`src/rtl/store_write_combine_buffer_pkg.sv`:
```
// rtl/store_write_combine_buffer_pkg.sv - shared types and byte-merge helper for the store write-combine buffer
package LoadStoreUnitTypes;

   localparam int WB_ENTRY_NUM       = 4;
   localparam int WB_LINE_BYTE_NUM   = 8;
   localparam int WB_ADDR_WIDTH      = 32;
   localparam int WB_OFFSET_WIDTH    = $clog2(WB_LINE_BYTE_NUM);
   localparam int WB_LINE_ADDR_WIDTH = WB_ADDR_WIDTH - WB_OFFSET_WIDTH;

   typedef logic [$clog2(WB_ENTRY_NUM)-1:0] WriteBufferIndexPath;
   typedef logic [WB_LINE_ADDR_WIDTH-1:0]   LineAddrPath;
   typedef logic [WB_LINE_BYTE_NUM*8-1:0]   LineDataPath;
   typedef logic [WB_LINE_BYTE_NUM-1:0]     LineByteWEPath;

   typedef enum logic {WB_IDLE, WB_ISSUE} WriteBufferDrainState;

   typedef struct packed {
      logic          valid;
      logic          uncachable;
      LineAddrPath   lineAddr;
      LineDataPath   data;
      LineByteWEPath byteWE;
   } WriteBufferEntry;

   function automatic LineDataPath MergeLineBytes(input LineDataPath oldData,
                                                  input LineDataPath newData,
                                                  input LineByteWEPath newWE);
      LineDataPath merged;
      for (int b = 0; b < WB_LINE_BYTE_NUM; b++)
         merged[b*8 +: 8] = newWE[b] ? newData[b*8 +: 8] : oldData[b*8 +: 8];
      return merged;
   endfunction

endpackage

```
`src/rtl/store_write_buffer_probe.sv`:
```
// rtl/store_write_buffer_probe.sv - parallel line-address match of a load against all valid buffer entries
module store_write_buffer_probe
   import LoadStoreUnitTypes::*;
#(
   parameter int ENTRY_NUM = WB_ENTRY_NUM
) (
   input  logic                 valids [ENTRY_NUM],
   input  LineAddrPath          lineAddrs [ENTRY_NUM],
   input  LineAddrPath          probeLine,
   output logic                 probeHit
);

   always_comb begin
      probeHit = 1'b0;
      for (int i = 0; i < ENTRY_NUM; i++)
         if (valids[i] && lineAddrs[i] == probeLine)
            probeHit = 1'b1;
   end

endmodule

```
`src/rtl/store_write_combine_buffer.sv`:
```
// rtl/store_write_combine_buffer.sv - coalescing FIFO between store commit and the DCache write port
module store_write_combine_buffer
   import LoadStoreUnitTypes::*;
#(
   parameter int ENTRY_NUM     = WB_ENTRY_NUM,
   parameter int LINE_BYTE_NUM = WB_LINE_BYTE_NUM,
   parameter int ADDR_WIDTH    = WB_ADDR_WIDTH,
   parameter int DRAIN_TIMEOUT = 16
) (
   input  logic                           clk,
   input  logic                           rst,
   input  logic                           inReq,
   input  logic [ADDR_WIDTH-1:0]          inAddr,
   input  logic [LINE_BYTE_NUM*8-1:0]     inData,
   input  logic [LINE_BYTE_NUM-1:0]       inByteWE,
   input  logic                           inUncachable,
   output logic                           inAck,
   output logic                           outReq,
   output logic [ADDR_WIDTH-1:0]          outAddr,
   output logic [LINE_BYTE_NUM*8-1:0]     outData,
   output logic [LINE_BYTE_NUM-1:0]       outByteWE,
   output logic                           outUncachable,
   input  logic                           outAck,
   input  logic                           flush,
   input  logic [ADDR_WIDTH-1:0]          probeAddr,
   output logic                           probeHit,
   output logic                           empty,
   output logic [$clog2(ENTRY_NUM+1)-1:0] count
);

   localparam int OFFSET_W = $clog2(LINE_BYTE_NUM);
   localparam int IDX_W    = $clog2(ENTRY_NUM);
   localparam int CNT_W    = $clog2(ENTRY_NUM+1);
   localparam int TMR_W    = $clog2(DRAIN_TIMEOUT+1);
   localparam logic [CNT_W-1:0] FULL_COUNT = CNT_W'(ENTRY_NUM);
   localparam logic [CNT_W-1:0] ONE_COUNT  = CNT_W'(1);
   localparam logic [CNT_W-1:0] TWO_COUNT  = CNT_W'(2);
   localparam logic [IDX_W-1:0] LAST_IDX   = IDX_W'(ENTRY_NUM-1);
   localparam logic [TMR_W-1:0] TIMEOUT    = TMR_W'(DRAIN_TIMEOUT);

   WriteBufferEntry      entries [ENTRY_NUM];
   WriteBufferDrainState state, nextState;
   logic [IDX_W-1:0]     head, tail, youngest, headNext;
   logic [CNT_W-1:0]     countReg, countNext;
   logic [TMR_W-1:0]     timer;
   LineAddrPath          inLine;
   logic                 issuing, mergeOK, doWrite, doMerge, doAlloc, drain, headUncNext;
   logic                 probeValids [ENTRY_NUM];
   LineAddrPath          probeLines [ENTRY_NUM];
   logic                 unusedOffsets;

   // Pointer wrap by subtraction so ENTRY_NUM need not be a power of two.
   function automatic logic [IDX_W-1:0] IncIdx(input logic [IDX_W-1:0] idx);
      logic [IDX_W:0] sum;
      sum = {1'b0, idx} + (IDX_W+1)'(1);
      if (sum >= (IDX_W+1)'(ENTRY_NUM))
         sum = sum - (IDX_W+1)'(ENTRY_NUM);
      return sum[IDX_W-1:0];
   endfunction

   assign unusedOffsets = ^{inAddr[OFFSET_W-1:0], probeAddr[OFFSET_W-1:0]};
   assign issuing       = (state == WB_ISSUE);

   always_comb begin
      inLine   = inAddr[ADDR_WIDTH-1:OFFSET_W];
      youngest = (tail == '0) ? LAST_IDX : tail - IDX_W'(1);
      // The issuing head is frozen so outData stays stable until outAck.
      mergeOK  = (countReg != '0) && entries[youngest].valid &&
                 (entries[youngest].lineAddr == inLine) &&
                 !entries[youngest].uncachable && !inUncachable &&
                 !(issuing && youngest == head);
      inAck    = !rst && inReq && (mergeOK || countReg != FULL_COUNT);
      doWrite  = inAck && (inByteWE != '0);
      doMerge  = doWrite && mergeOK;
      doAlloc  = doWrite && !mergeOK;
      drain    = issuing && outAck;
      headNext = drain ? IncIdx(head) : head;
      countNext = countReg + (doAlloc ? ONE_COUNT : '0) - (drain ? ONE_COUNT : '0);
      headUncNext = entries[headNext].valid ? entries[headNext].uncachable : inUncachable;
   end

   always_ff @(posedge clk or posedge rst) begin
      if (rst) begin
         for (int i = 0; i < ENTRY_NUM; i++)
            entries[i] <= '0;
         head     <= '0;
         tail     <= '0;
         countReg <= '0;
         timer    <= '0;
      end else begin
         if (drain)
            entries[head].valid <= 1'b0;
         if (doMerge) begin
            entries[youngest].data   <= MergeLineBytes(entries[youngest].data, inData, inByteWE);
            entries[youngest].byteWE <= entries[youngest].byteWE | inByteWE;
         end
         if (doAlloc) begin
            entries[tail] <= '{valid: 1'b1, uncachable: inUncachable, lineAddr: inLine,
                               data: MergeLineBytes('0, inData, inByteWE), byteWE: inByteWE};
            tail <= IncIdx(tail);
         end
         head     <= headNext;
         countReg <= countNext;
         if (countReg == ONE_COUNT && !inAck && !drain)
            timer <= (timer == TIMEOUT) ? timer : timer + TMR_W'(1);
         else
            timer <= '0;
      end
   end

   always_ff @(posedge clk or posedge rst) begin
      if (rst) state <= WB_IDLE;
      else     state <= nextState;
   end

   always_comb begin
      nextState = state;
      case (state)
         WB_IDLE:
            if (countReg != '0 && (countReg >= TWO_COUNT || flush || countReg == FULL_COUNT ||
                                   entries[head].uncachable || timer >= TIMEOUT))
               nextState = WB_ISSUE;
         WB_ISSUE:
            if (drain)
               nextState = (countNext != '0 && (countNext >= TWO_COUNT || flush || headUncNext))
                           ? WB_ISSUE : WB_IDLE;
         default: nextState = WB_IDLE;
      endcase
   end

   always_comb begin
      outReq        = issuing;
      outAddr       = '0;
      outData       = '0;
      outByteWE     = '0;
      outUncachable = 1'b0;
      if (issuing) begin
         outAddr       = {entries[head].lineAddr, {OFFSET_W{1'b0}}};
         outData       = entries[head].data;
         outByteWE     = entries[head].byteWE;
         outUncachable = entries[head].uncachable;
      end
   end

   always_comb begin
      for (int i = 0; i < ENTRY_NUM; i++) begin
         probeValids[i] = entries[i].valid;
         probeLines[i]  = entries[i].lineAddr;
      end
   end

   store_write_buffer_probe #(.ENTRY_NUM(ENTRY_NUM)) probe (
      .valids    (probeValids),
      .lineAddrs (probeLines),
      .probeLine (probeAddr[ADDR_WIDTH-1:OFFSET_W]),
      .probeHit  (probeHit)
   );

   assign empty = (countReg == '0);
   assign count = countReg;

endmodule

```
`config.mk`:
```
export PLATFORM = ihp-sg13g2
export DESIGN_NAME = store_write_combine_buffer
export DESIGN_NICKNAME = d
export VERILOG_FILES = /design/src/rtl/store_write_combine_buffer_pkg.sv /design/src/rtl/store_write_buffer_probe.sv /design/src/rtl/store_write_combine_buffer.sv
export SDC_FILE = /design/constraint.sdc
export NUM_CORES = 1
export LEC_CHECK = 0
export BUFFER_PORTS_ARGS = -buffer_cell sg13g2_buf_2
export CAP_MARGIN = 20
export CORE_MARGIN = 20
export CORE_UTILIZATION = 45
export DETAILED_ROUTE_END_ITERATION = 16
export PLACE_DENSITY = 0.6
export REMOVE_ABC_BUFFERS = 1
export SLEW_MARGIN = 20
export SYNTH_ARGS = -nofsm -noshare
export SYNTH_HDL_FRONTEND = slang
export SYNTH_SLANG_ARGS = --single-unit
```
`constraint.sdc`:
```
create_clock -name clk -period 17.9 [get_ports clk]
set_input_delay 1.79 -clock clk [delete_from_list [all_inputs] [get_ports clk]]
set_output_delay 1.79 -clock clk [all_outputs]
set_load 0.01 [all_outputs]
```
=== Word level (Yosys, flattened, before mapping) ===
Cells that the tools add are included.

* Register bits: 425
* Latch bits: 0
* RAM bits: 0
* Bits in read-only memories: 0
* Logic and storage cells: 165
* Memories kept: 0

* Add/subtract/negate cells: 8
* Multipliers: 0
* Divide/modulo/power cells: 0
* $lt $le $gt $ge: 12
* Eq/ne operators: 11
* Shift operators: 0
* Mux-type cells: 61
* Bitwise logic cells: 6
* Reduce and logical (&&, ||, !) cells: 42

{| class="wikitable"
|+ Operators with widths
! kind !! count
|-
| $bwmux 412 || 4
|-
| $mux 412 || 3
|-
| $demux 103 s2 || 4
|-
| $bmux 103 s2 || 3
|-
| $mux 103 || 6
|-
| $mux 102 || 2
|-
| $eq 29x29->1 || 5
|-
| $mux 8 || 18
|-
| $mux 72 || 1
|-
| $mux 64 || 1
|-
| $mux 32 || 1
|-
| $logic_and 1x1->1 || 23
|-
| $ge 3x3->1 const B || 6
|-
| $not 2->3 || 4
|-
| $mux 1 || 11
|-
| $mux 5 || 2
|-
| $lt 3x1->1 const B || 3
|-
| $mux 2 || 4
|-
| $or 8x8->8 || 1
|-
| $reduce_bool 8->1 || 1
|-
| $logic_not 1->1 || 7
|-
| $logic_or 1x1->1 || 7
|-
| $add 2x1->3 const B || 2
|-
| $ge 3x2->1 const B || 2
|-
| 16 further kinds || 19
|}

=== Depth between registers and ports, before layout ===
Gate-level depths: netlist (run 1).

* Depth after elaboration: 25
* Depth in mapped cells: 15

=== Modules after synthesis ===
From an unflattened synthesis (run 1), not the netlist that was laid out.

* Cell total of the unflattened synthesis: 2557
* Area total of the unflattened synthesis: 48373.3 µm²

{| class="wikitable"
|+ Modules (own cells, without submodules)
! module !! times used !! cells an instance !! area each (µm²)
|-
| store_write_combine_buffer || 1 || 2399 || 46241.4
|-
| store_write_buffer_probe || 1 || 158 || 2131.9
|}

=== Least setup slack after synthesis (run 1) ===
No wires, ideal clock.

* Path kind: input -> output
* Start point: input rst
* End point: output inAck
* Data arrival time: 8.955 ns
* Setup slack: 7.155 ns
* Cell stages on the path: 3
* Buffers on the path: 0
* Cells stage by stage: inv_1 nand2_1 a21oi_1

* Word-level cells in the longest chain between the ends: 3

{| class="wikitable"
|+ RTL lines
! what !! line !! text
|-
| start: declaration || store_write_combine_buffer.sv:11 || <nowiki>input logic rst,</nowiki>
|-
| $logic_not 1->1 (no line) || -- ||
|-
| $logic_and 1x1->1 (2 in a row) || store_write_combine_buffer.sv:72 || <nowiki>inAck = !rst && inReq && (mergeOK || countReg != FULL_COUNT);</nowiki>
|-
| end: declaration || store_write_combine_buffer.sv:17 || <nowiki>output logic inAck,</nowiki>
|}

Every way passes these cells.

=== Final worst setup path (run 1) ===
* Start point: register tail[0]
* End point: output inAck

* Word-level cells in the longest chain between the ends: 13
* Elaborated cells on any way between the ends: 19
* Classes of those cells: add/sub: 1; eq/ne: 2; mux: 4; bitwise: 1; reduce/logical: 11

{| class="wikitable"
|+ RTL lines
! what !! line !! text
|-
| start: declaration || store_write_combine_buffer.sv:43 || <nowiki>logic [IDX_W-1:0] head, tail, youngest, headNext;</nowiki>
|-
| start signal: assignment || store_write_combine_buffer.sv:100 || <nowiki>tail <= IncIdx(tail);</nowiki>
|-
| $sub 2x1->2 or $logic_not 2->1 (tied branches) || store_write_combine_buffer.sv:66 || <nowiki>youngest = (tail == '0) ? LAST_IDX : tail - IDX_W'(1);</nowiki>
|-
| $mux 2 (*) || store_write_combine_buffer.sv:66 ||
|-
| $not 2->3 (not written as such) || store_write_combine_buffer.sv:68, store_write_combine_buffer.sv:69, store_write_combine_buffer.sv:70 ||
|-
| $bmux 103 s2 || store_write_combine_buffer.sv:68, store_write_combine_buffer.sv:69, store_write_combine_buffer.sv:70 ||
|-
| $mux 103 (2 in a row) || -- ||
|-
| $eq 29x29->1 or $logic_and 1x1->1 (tied branches) || store_write_combine_buffer.sv:69, store_write_combine_buffer.sv:68 ||
|-
| $logic_and 1x1->1 || store_write_combine_buffer.sv:68 || <nowiki>mergeOK = (countReg != '0) && entries[youngest].valid &&</nowiki>
|-
| $logic_and 1x1->1 || store_write_combine_buffer.sv:69 || <nowiki>(entries[youngest].lineAddr == inLine) &&</nowiki>
|-
| $logic_and 1x1->1 || store_write_combine_buffer.sv:70 || <nowiki>!entries[youngest].uncachable && !inUncachable &&</nowiki>
|-
| $logic_and 1x1->1 (*) || store_write_combine_buffer.sv:70 ||
|-
| $logic_or 1x1->1 (*) || store_write_combine_buffer.sv:72 ||
|-
| $logic_and 1x1->1 (*) || store_write_combine_buffer.sv:72 ||
|}

Every way passes the cells marked *; elsewhere a longest branch is shown, timed or not. The select of a mux whose other input is x is not followed.

==> flow_summary_export.csv, run 1 <==
group,metric,value,unit
sta,rsz0062_at_grt,"false",
sta,setup_viol,0,
synthesis,synth_top_area_cell,"dfrbpq_1",
power,power.total,5064,uW
clock_network,clock-sinks,425,
synthesis,syn_area_per_cell,17.77,um2
synthesis,yosysWarnings,1,
synthesis,yosysSeqAreaShare,42.01,%
sta,tightest_slew,604.1,ps
floorplanning,die_x,371.9,um
synthesis,synth_cell_types,33,
global_route,grt_pass1_vias,23430,
sta,finalMaxSlewViolations,0,
floorplanning,row_count,87,
status,outcome,"complete, no violations",
floorplanning,floorplan.die.height,371.9,um
synthesis,syn-cell-area,0.04957,mm2
sta,finalHoldViolCount,0,
worst_setup_path,worstSetupStartpointType,"flop",
power,p_leak,3.794,uW
clock_network,clock_tree.root_cell,"buf_16",
worst_hold_path,hold_path_class,"flop to flop",
drt,drtPass1Iterations,5,
sta,finClkSkew,10.45,ps
worst_setup_path,path_class,"flop to output pin",
clock_network,clk_pin_slew,30,ps
floorplanning,tap_cells,0,
global_route,grt_overflow,0,
clock_network,cts_hold_buf,0,
sta,timing.setup.tns,0,ps
clock_network,cts_htree_levels,3,
flow_run,max-cap-violations,0,
sta,drv_fanout,0,
placement,place.detailed.hpwl,96200,um
sta,max_freq,192.2,MHz
floorplanning,boundaryPins,254,
clock_network,numCtsBuffers,63,
global_route,antenna_found_initial,0,
drt,ant_nets,0,
worst_setup_path,cp.required,16110,ps
power,pwr_density_cell,93.90,mW/mm2
synthesis,synth_seq_cells,425,
clock_network,insertion_delay,300,ps
clock_network,cts_tree,"built",
power,vdd_drop_max,1532,uV
worst_setup_path,cp.arrival,3410,ps
clock_network,post_cts_resized,0,
synthesis,synth_ff_type,"dfrbpq_1",
drt,drc,0,
floorplanning,die_area,0.1383,mm2
worst_setup_path,end_kind,"output pin",
drt,drt_wl_total,125300,um
clock_network,cts_buffer_depth,3,
worst_setup_path,critical_path.max_fanout,8,
finish,nets,3262,
drt,first_iter_violations,1437,
finish,diodes,0,
finish,area_delta_synth_final,8.799,%
floorplanning,initial_utilization,45.44,%
synthesis,synthCells,2790,
global_route,grt_pass1_wl,184000,um
sta,slew_headroom,75.91,%
synthesis,synthDominantCellAreaShare,42.01,%
clock_network,cts_setup_buffers,0,
drt,routedWlPerCell,40.13,um
global_route,grtUsageTotal,11.46,%
drt,viasPerCell,7.267,
floorplanning,core,0.1091,mm2
finish,drive_gt1_share,10.06,%
synthesis,yosys-top-cells-area,"dfrbpq_1 42%, mux4_1 15%, a22oi_1 4.6%",
sta,layout_min_cycle_time,5203,ps
drt,vias,22690,
placement,gp_congestion,0.5568,
global_route,grt_max_degree,9,
finish,nFillCells,6168,
placement,io_buffers,244,
sta,fin_crit_sh,29.07,%
[area by class of cell]
class	instances	area, um2	area share, %
tie cells	3	21.77	0.04037
multi-input cells	1774	23920	44.34
clock inverters	1	5.443	0.01009
flip-flops and latches	425	20820	38.61
clock buffers	66	2994	5.551
inverters	254	1384	2.567
repair buffers	599	4790	8.882
[logic make-up (layout without fill, tap and decap cells)]
family | count (synthesis) | count (layout) | share of synthesized area [%]
AND/OR/NAND/NOR | 753 | 753 | 13.00
buffers and inverters | 590 | 920 | 9.738
AO/OA/AOI/OAI | 546 | 546 | 10.92
flip-flops | 425 | 425 | 42.01
multiplexers | 322 | 322 | 19.84
XOR/XNOR | 153 | 153 | 4.481
other | 1 | 3 | 0.01464
[routing by layer]
metal	routed length (um)	vias to the layer above	track usage (%)
Metal1	-	10880	-
Metal5	103	-	0
Metal4	5758	11	0.4549
Metal3	58910	817	19.24
Metal2	60520	10980	26.89
[placed cells by master (no fill, tap or decap), drive strengths merged, types with 14 or more instances in the layout]
master,count
nand2,205
xnor2,143
nor3,88
inv,255
nand2b,72
a21oi,94
nand4,39
or2,66
mux2,122
mux4,200
a22oi,208
buf,665
dfrbpq,425
nor2,94
and2,140
o21ai,223
a21o,14
nor4,17
[registers in the layout (all words and copies together), names as in the netlist]
register,cells
count,3
entries,412
head,2
outReq,1
tail,2
timer,5
[metrics by stage]
step           worst slack (ps)  hold WS [ps]  instances  instance area (um2)  util, %
6_report                  12700         299.3       3122                53930    49.44
4_1_cts                   12640         302.8       3122                53930    49.44
5_1_grt                   12460         322.9       3122                53930    49.44
2_1_floorplan              5051         272.2       2456                46140        -
3_5_place_dp              12900         295.8       3055                50930    46.69
3_3_place_gp              12880         286.7       3055                50930    46.69
[worst max-delay path: stages (launching register included)]
cell	delay [ps]
dfrbpq_1	370
buf_1	340
buf_1	320
buf_1	440
mux4_1	340
xnor2_1	150
nand4_1	200
nor4_2	200
nand3_1	320
a21oi_1	270
buf_2	160
[cells in the mapped netlist, types with 10 or more instances]
| library cell | n |
|---|---|
| xor2_1 | 10 |
| buf_8 | 15 |
| dfrbpq_1 | 425 |
| nand4_1 | 39 |
| nor2_1 | 93 |
| nand3_1 | 13 |
| buf_1 | 203 |
| inv_1 | 253 |
| o21ai_1 | 223 |
| mux4_1 | 200 |
| or2_1 | 66 |
| and2_1 | 140 |
| buf_4 | 60 |
| xnor2_1 | 143 |
| nor2b_1 | 13 |
| a21oi_1 | 94 |
| nand2_1 | 205 |
| nand2b_1 | 72 |
| nor3_1 | 88 |
| buf_2 | 52 |
| a21o_1 | 14 |
| mux2_1 | 122 |
| nor4_1 | 15 |
| a22oi_1 | 208 |
[power by group]
part | internal [uW] | switching, uW
sequential | 1900 | 269
clock | 536 | 294
combinational | 1100 | 965
[final timing paths]
check                             startpoint            to  slack, ps  cells past startpoint
worst max-delay path                 tail[0]         inAck      12700                     10
worst min-delay path            entries[307]  entries[307]        300                      2
worst max register to register       tail[0]  entries[131]      13400                     16
worst min register to register  entries[307]  entries[307]        300                      2
max in group asynchronous                rst  entries[382]      14240                     10
min in group asynchronous                rst  entries[369]       1820                      2
(Power assumes the default switching activity.)
==> inputs of run 2 (changes only) <==
- clock period: 17.9 -> 4.95 ns (I/O delays scaled with it)
==> run 2 against run 1 <==
Effect of this change: via count is 0.50% lower; flip-flop and latch count unchanged; critical path depth increased by 7; clock-buffer cell count stayed put; routed wire length barely moved; critical path type is now flop to flop; largest cell class unchanged.
==> flow_summary_export.csv, run 2 (synthesis gave the netlist of run 1 again) <==
group,metric,value,unit
clock_network,clk_pin_slew,30,ps
placement,io_buffers,244,
drt,drc,0,
sta,finClkSkew,9.827,ps
finish,area_delta_synth_final,8.887,%
worst_setup_path,critPathBufInv,9,
worst_hold_path,hold_path_class,"flop to flop",
sta,drv_fanout,0,
finish,largest_reg_flops,412,
worst_setup_path,r2r_cells,17,
sta,tightest_slew,478.0,ps
sta,finalMaxSlewViolations,0,
worst_setup_path,worstSetupStartpointType,"flop",
worst_setup_path,critical_path.max_fanout,8,
worst_setup_path,path_class,"flop to flop",
drt,first_iter_violations,1427,
clock_network,cts_buffer_depth,3,
finish,diodes,0,
global_route,grtUsageTotal,11.47,%
clock_network,clock-sinks,425,
finish,final_common_cell,"dfrbpq_1",
clock_network,insertion_delay,300,ps
clock_network,cts_tree,"built",
floorplanning,floorplan.die.height,371.9,um
clock_network,cts_setup_buffers,0,
sta,layout_min_cycle_time,3848,ps
clock_network,cts_hold_buf,0,
sta,whs,304.5,ps
worst_setup_path,crit_end,"entries[262]",
placement,place.detailed.hpwl,95690,um
sta,fin_ws,1102,ps
drt,wl_metal3,58790,um
finish,most-common-layout-cells,"425 x dfrbpq_1, 356 x buf_1, 254 x inv_1",
placement,gp_congestion,0.5391,
global_route,grt_max_degree,9,
sta,setup_viol,0,
global_route,grt_pass1_wl,184000,um
placement,place_worst_setup_slack,1238,ps
worst_setup_path,critPathMostFrequentCell,"buf_1",
worst_setup_path,rr_startpoint,"tail[0]",
finish,seq_area,0.02082,mm2
clock_network,post_cts_resized,0,
power,vdd_drop_max,7076,uV
drt,wl_metal4,4880,um
floorplanning,core,0.1091,mm2
sta,max_freq,259.9,MHz
flow_run,max-cap-violations,0,
clock_network,cts_htree_levels,3,
worst_hold_path,hp-start,"entries[2]",
floorplanning,initial_utilization,45.44,%
worst_setup_path,end_kind,"flop",
worst_setup_path,worst_path_largest_cell_delay,420,ps
clock_network,clock_tree.root_cell,"buf_16",
finish,regMostFlops,"entries",
sta,finalHoldViolCount,0,
status,outcome,"complete, no violations",
floorplanning,die_x,371.9,um
drt,ant_nets,0,
global_route,antenna_found_initial,0,
global_route,grt_overflow,0,
worst_setup_path,cp.required,5110,ps
worst_setup_path,crit_start,"tail[0]",
global_route,grt_pass1_vias,23400,
floorplanning,boundaryPins,254,
floorplanning,tap_cells,0,
drt,drt_wl_total,125300,um
sta,slew_headroom,80.94,%
worst_setup_path,cp.arrival,4010,ps
finish,multi_input_area,0.02392,mm2
floorplanning,die_area,0.1383,mm2
worst_setup_path,r2r_end,"entries[262]",
worst_setup_path,crit_slowest_cell,"buf_1",
worst_setup_path,rrSetupSlack,1100,ps
drt,drtPass1Iterations,5,
drt,vias,22580,
sta,rsz0062_at_grt,"false",
sta,timing.setup.tns,0,ps
worst_setup_path,path_depth,17,
finish,nets,3267,
finish,drive_gt1_share,10.17,%
drt,routedWlPerCell,40.08,um
clock_network,numCtsBuffers,63,
worst_setup_path,timing.critical_path.cells,"buf_2 > buf_1 > mux4_1 > xnor2_1 > nand4_1 > nor4_2 > nand3_1 > buf_1 > buf_1 > buf_1 > buf_1 > buf_1 > buf_1 > buf_1 > nor3_1 > or2_1 > a22oi_1",
worst_setup_path,critical_path.top_delay_family,"buffers and inverters",
drt,drt-metal2-wl,61580,um
power,pwr_density_cell,339.0,mW/mm2
floorplanning,row_count,87,
sta,fin_crit_sh,77.73,%
power,p_leak,3.784,uW
finish,nFillCells,6180,
drt,viasPerCell,7.220,
-- run 2: worst min-delay path by stage --
stage              endpoint  slack (ps)  cells past startpoint
6_report         entries[2]         300                      2
5_1_grt        entries[339]         320                      2
4_1_cts          entries[2]         300                      2
3_5_place_dp     entries[2]         290                      2
3_3_place_gp   entries[207]         290                      2
2_1_floorplan  entries[204]         270                      2
-- run 2: area by class of cell --
| cell class | count | area share (%) |
|---|---|---|
| multi-input combinational | 1774 | 44.31 |
| sequential | 425 | 38.57 |
| timing repair buffer | 604 | 8.955 |
| clock buffer | 66 | 5.547 |
| inverter | 254 | 2.565 |
| tie | 3 | 0.04034 |
| clock inverter | 1 | 0.01008 |
-- run 2: stage by stage --
| stage | area, um2 | cells | total power [uW] | util, % |
|---|---|---|---|---|
| floorplan | 46140 | 2456 | 14260 | - |
| global placement | 50980 | 3060 | 15120 | 46.73 |
| detailed placement | 50980 | 3060 | 15260 | 46.73 |
| CTS | 53970 | 3127 | 18300 | 49.48 |
| global route | 53970 | 3127 | 19130 | 49.48 |
| finish | 53970 | 3127 | 18300 | 49.48 |
-- run 2: worst min-delay path: cells and delay by family, from the launching register on --
family / cells / cell delay, ps
flip-flops: 1 / 190
AND/OR/NAND/NOR: 2 / 80
-- run 2: power by group --
part / switching (uW) / total [uW] / internal (uW)
combinational: 3460 / 7420 / 3960
clock: 1080 / 3020 / 1940
sequential: 988 / 7860 / 6870
-- run 2: layer usage --
metal,vias to the layer above,global-route usage [%],part of all wire (%)
Metal1,10880,-,-
Metal2,10970,27.11,49
Metal4,10,0.2809,3.9
Metal5,-,0,0.064
Metal3,717,19.25,47
==> inputs of run 3 (changes only) <==
- clock period: 4.95 -> 4 ns (I/O delays scaled with it)
==> run 3 against run 2 <==
Effect of this change: critical endpoint is now entries[162]; flip-flop and latch count unchanged; largest power group unchanged; clock-buffer cell count unchanged; die area unchanged.
==> flow_summary_export.csv, run 3 (synthesis gave the netlist of run 1 again) <==
group,metric,value,unit
status,outcome,"complete, no violations",
sta,fin_ws,641.6,ps
placement,io_buffers,244,
sta,slew_headroom,78.69,%
global_route,grt_pass1_vias,23490,
floorplanning,die_x,371.9,um
sta,setup_viol,0,
floorplanning,tap_cells,0,
clock_network,clock-sinks,425,
global_route,grt_overflow,0,
clock_network,cts_htree_levels,3,
finish,nets,3276,
finish,nFillCells,6187,
finish,drive_gt1_share,10.71,%
drt,ant_nets,0,
global_route,grt_max_degree,9,
sta,timing.setup.tns,0,ps
finish,largest_reg_flops,412,
sta,layout_min_cycle_time,3358,ps
clock_network,cts_tree,"built",
finish,diodes,0,
finish,final_common_cell,"dfrbpq_1",
sta,finalMaxSlewViolations,0,
finish,area_delta_synth_final,9.136,%
finish,regMostFlops,"entries",
sta,fin_crit_sh,83.96,%
worst_hold_path,hp-start,"entries[101]",
power,pwr_density_cell,418.3,mW/mm2
worst_setup_path,worstSetupStartpointType,"flop",
floorplanning,core,0.1091,mm2
global_route,antenna_found_initial,0,
finish,multi_input_area,0.02392,mm2
placement,place.detailed.hpwl,95380,um
drt,viasPerCell,7.152,
worst_setup_path,critical_path.max_fanout,8,
drt,drtPass1Iterations,5,
floorplanning,boundaryPins,254,
finish,seq_area,0.02082,mm2
power,vdd_drop_max,10680,uV
worst_setup_path,path_class,"flop to flop",
sta,max_freq,297.8,MHz
global_route,grt_pass1_wl,183400,um
clock_network,clk_pin_slew,30,ps
worst_setup_path,end_kind,"flop",
floorplanning,floorplan.die.height,371.9,um
flow_run,max-cap-violations,0,
worst_setup_path,crit_start,"tail[0]",
worst_setup_path,rr_startpoint,"tail[0]",
worst_hold_path,hold_path_class,"flop to flop",
floorplanning,initial_utilization,45.44,%
floorplanning,die_area,0.1383,mm2
sta,tightest_slew,534.4,ps
drt,routedWlPerCell,39.61,um
finish,most-common-layout-cells,"425 x dfrbpq_1, 347 x buf_1, 263 x buf_2",
sta,drv_fanout,0,
drt,vias,22430,
sta,finClkSkew,8.095,ps
drt,drt_wl_total,124200,um
clock_network,cts_setup_buffers,0,
global_route,grtUsageTotal,11.43,%
finish,stdcell_count,3136,
worst_setup_path,cp.arrival,3530,ps
clock_network,numCtsBuffers,63,
finish,fin_area,0.05410,mm2
power,p_leak,3.778,uW
placement,place_area,0.05110,mm2
placement,place_inst,3069,
sta,finalHoldViolCount,0,
clock_network,cts_hold_buf,0,
floorplanning,row_count,87,
placement,place_worst_setup_slack,662.3,ps
placement,gp_congestion,0.5559,
clock_network,insertion_delay,300,ps
clock_network,clock_tree.root_cell,"buf_16",
drt,first_iter_violations,1402,
worst_setup_path,cp.required,4170,ps
drt,drc,0,
clock_network,cts_buffer_depth,3,
clock_network,post_cts_resized,0,
sta,rsz0062_at_grt,"false",
run 3: cell types whose count changed in the layout (fill, tap and decap cells not counted), sizes merged:
cell,delta
buf,+9
run 3: metal layers:
| layer | vias to the layer above | wire [um] | track usage [%] |
|---|---|---|---|
| Metal1 | 10920 | - | - |
| Metal2 | 10860 | 61070 | 26.85 |
| Metal3 | 641 | 58580 | 19.33 |
| Metal4 | 10 | 4372 | 0.2381 |
| Metal5 | - | 201 | 0 |
run 3: area by class of cell:
type	count	area share [%]
tie cells	3	0.04025
flip-flops and latches	425	38.49
inverters	254	2.559
clock buffers	66	5.534
repair buffers	613	9.163
multi-input cells	1774	44.21
clock inverters	1	0.01006
run 3: metrics by stage:
stage / power (uW) / hold slack (ps) / util, %
finish: 22630 / 303.3 / 49.60
global placement: 18730 / 283.3 / 46.85
floorplan: 17650 / 272.2 / -
CTS: 22660 / 261.3 / 49.60
detailed placement: 18890 / 296.3 / 46.85
global route: 23690 / 263.6 / 49.60
run 3: power breakdown:
part	internal (uW)	total, uW	switching, uW
Clock	2400	3730	1330
Sequential	8510	9700	1190
Combinational	4920	9200	4280
Total	15800	22600	6800
run 3: worst max-delay path, cell delays in order (launching register included):
cell and delay, ps:
dfrbpq_1 280, buf_4 210, buf_2 250, mux4_1 300, xnor2_1 150, nand4_1 180
nor4_2 230, nand3_1 380, buf_1 220, nand2_1 210, buf_1 350, buf_1 260
o21ai_1 100, a21oi_1 90
run 3: path summary, 6_finish.rpt:
check | endpoint | slack (ps) | cells past startpoint
setup / recovery | entries[162] | 640 | 13
hold / removal | entries[101] | 300 | 2
setup reg to reg | entries[162] | 640 | 13
hold reg to reg | entries[101] | 300 | 2
max in group asynchronous | entries[288] | 1420 | 11
min in group asynchronous | entries[274] | 540 | 3
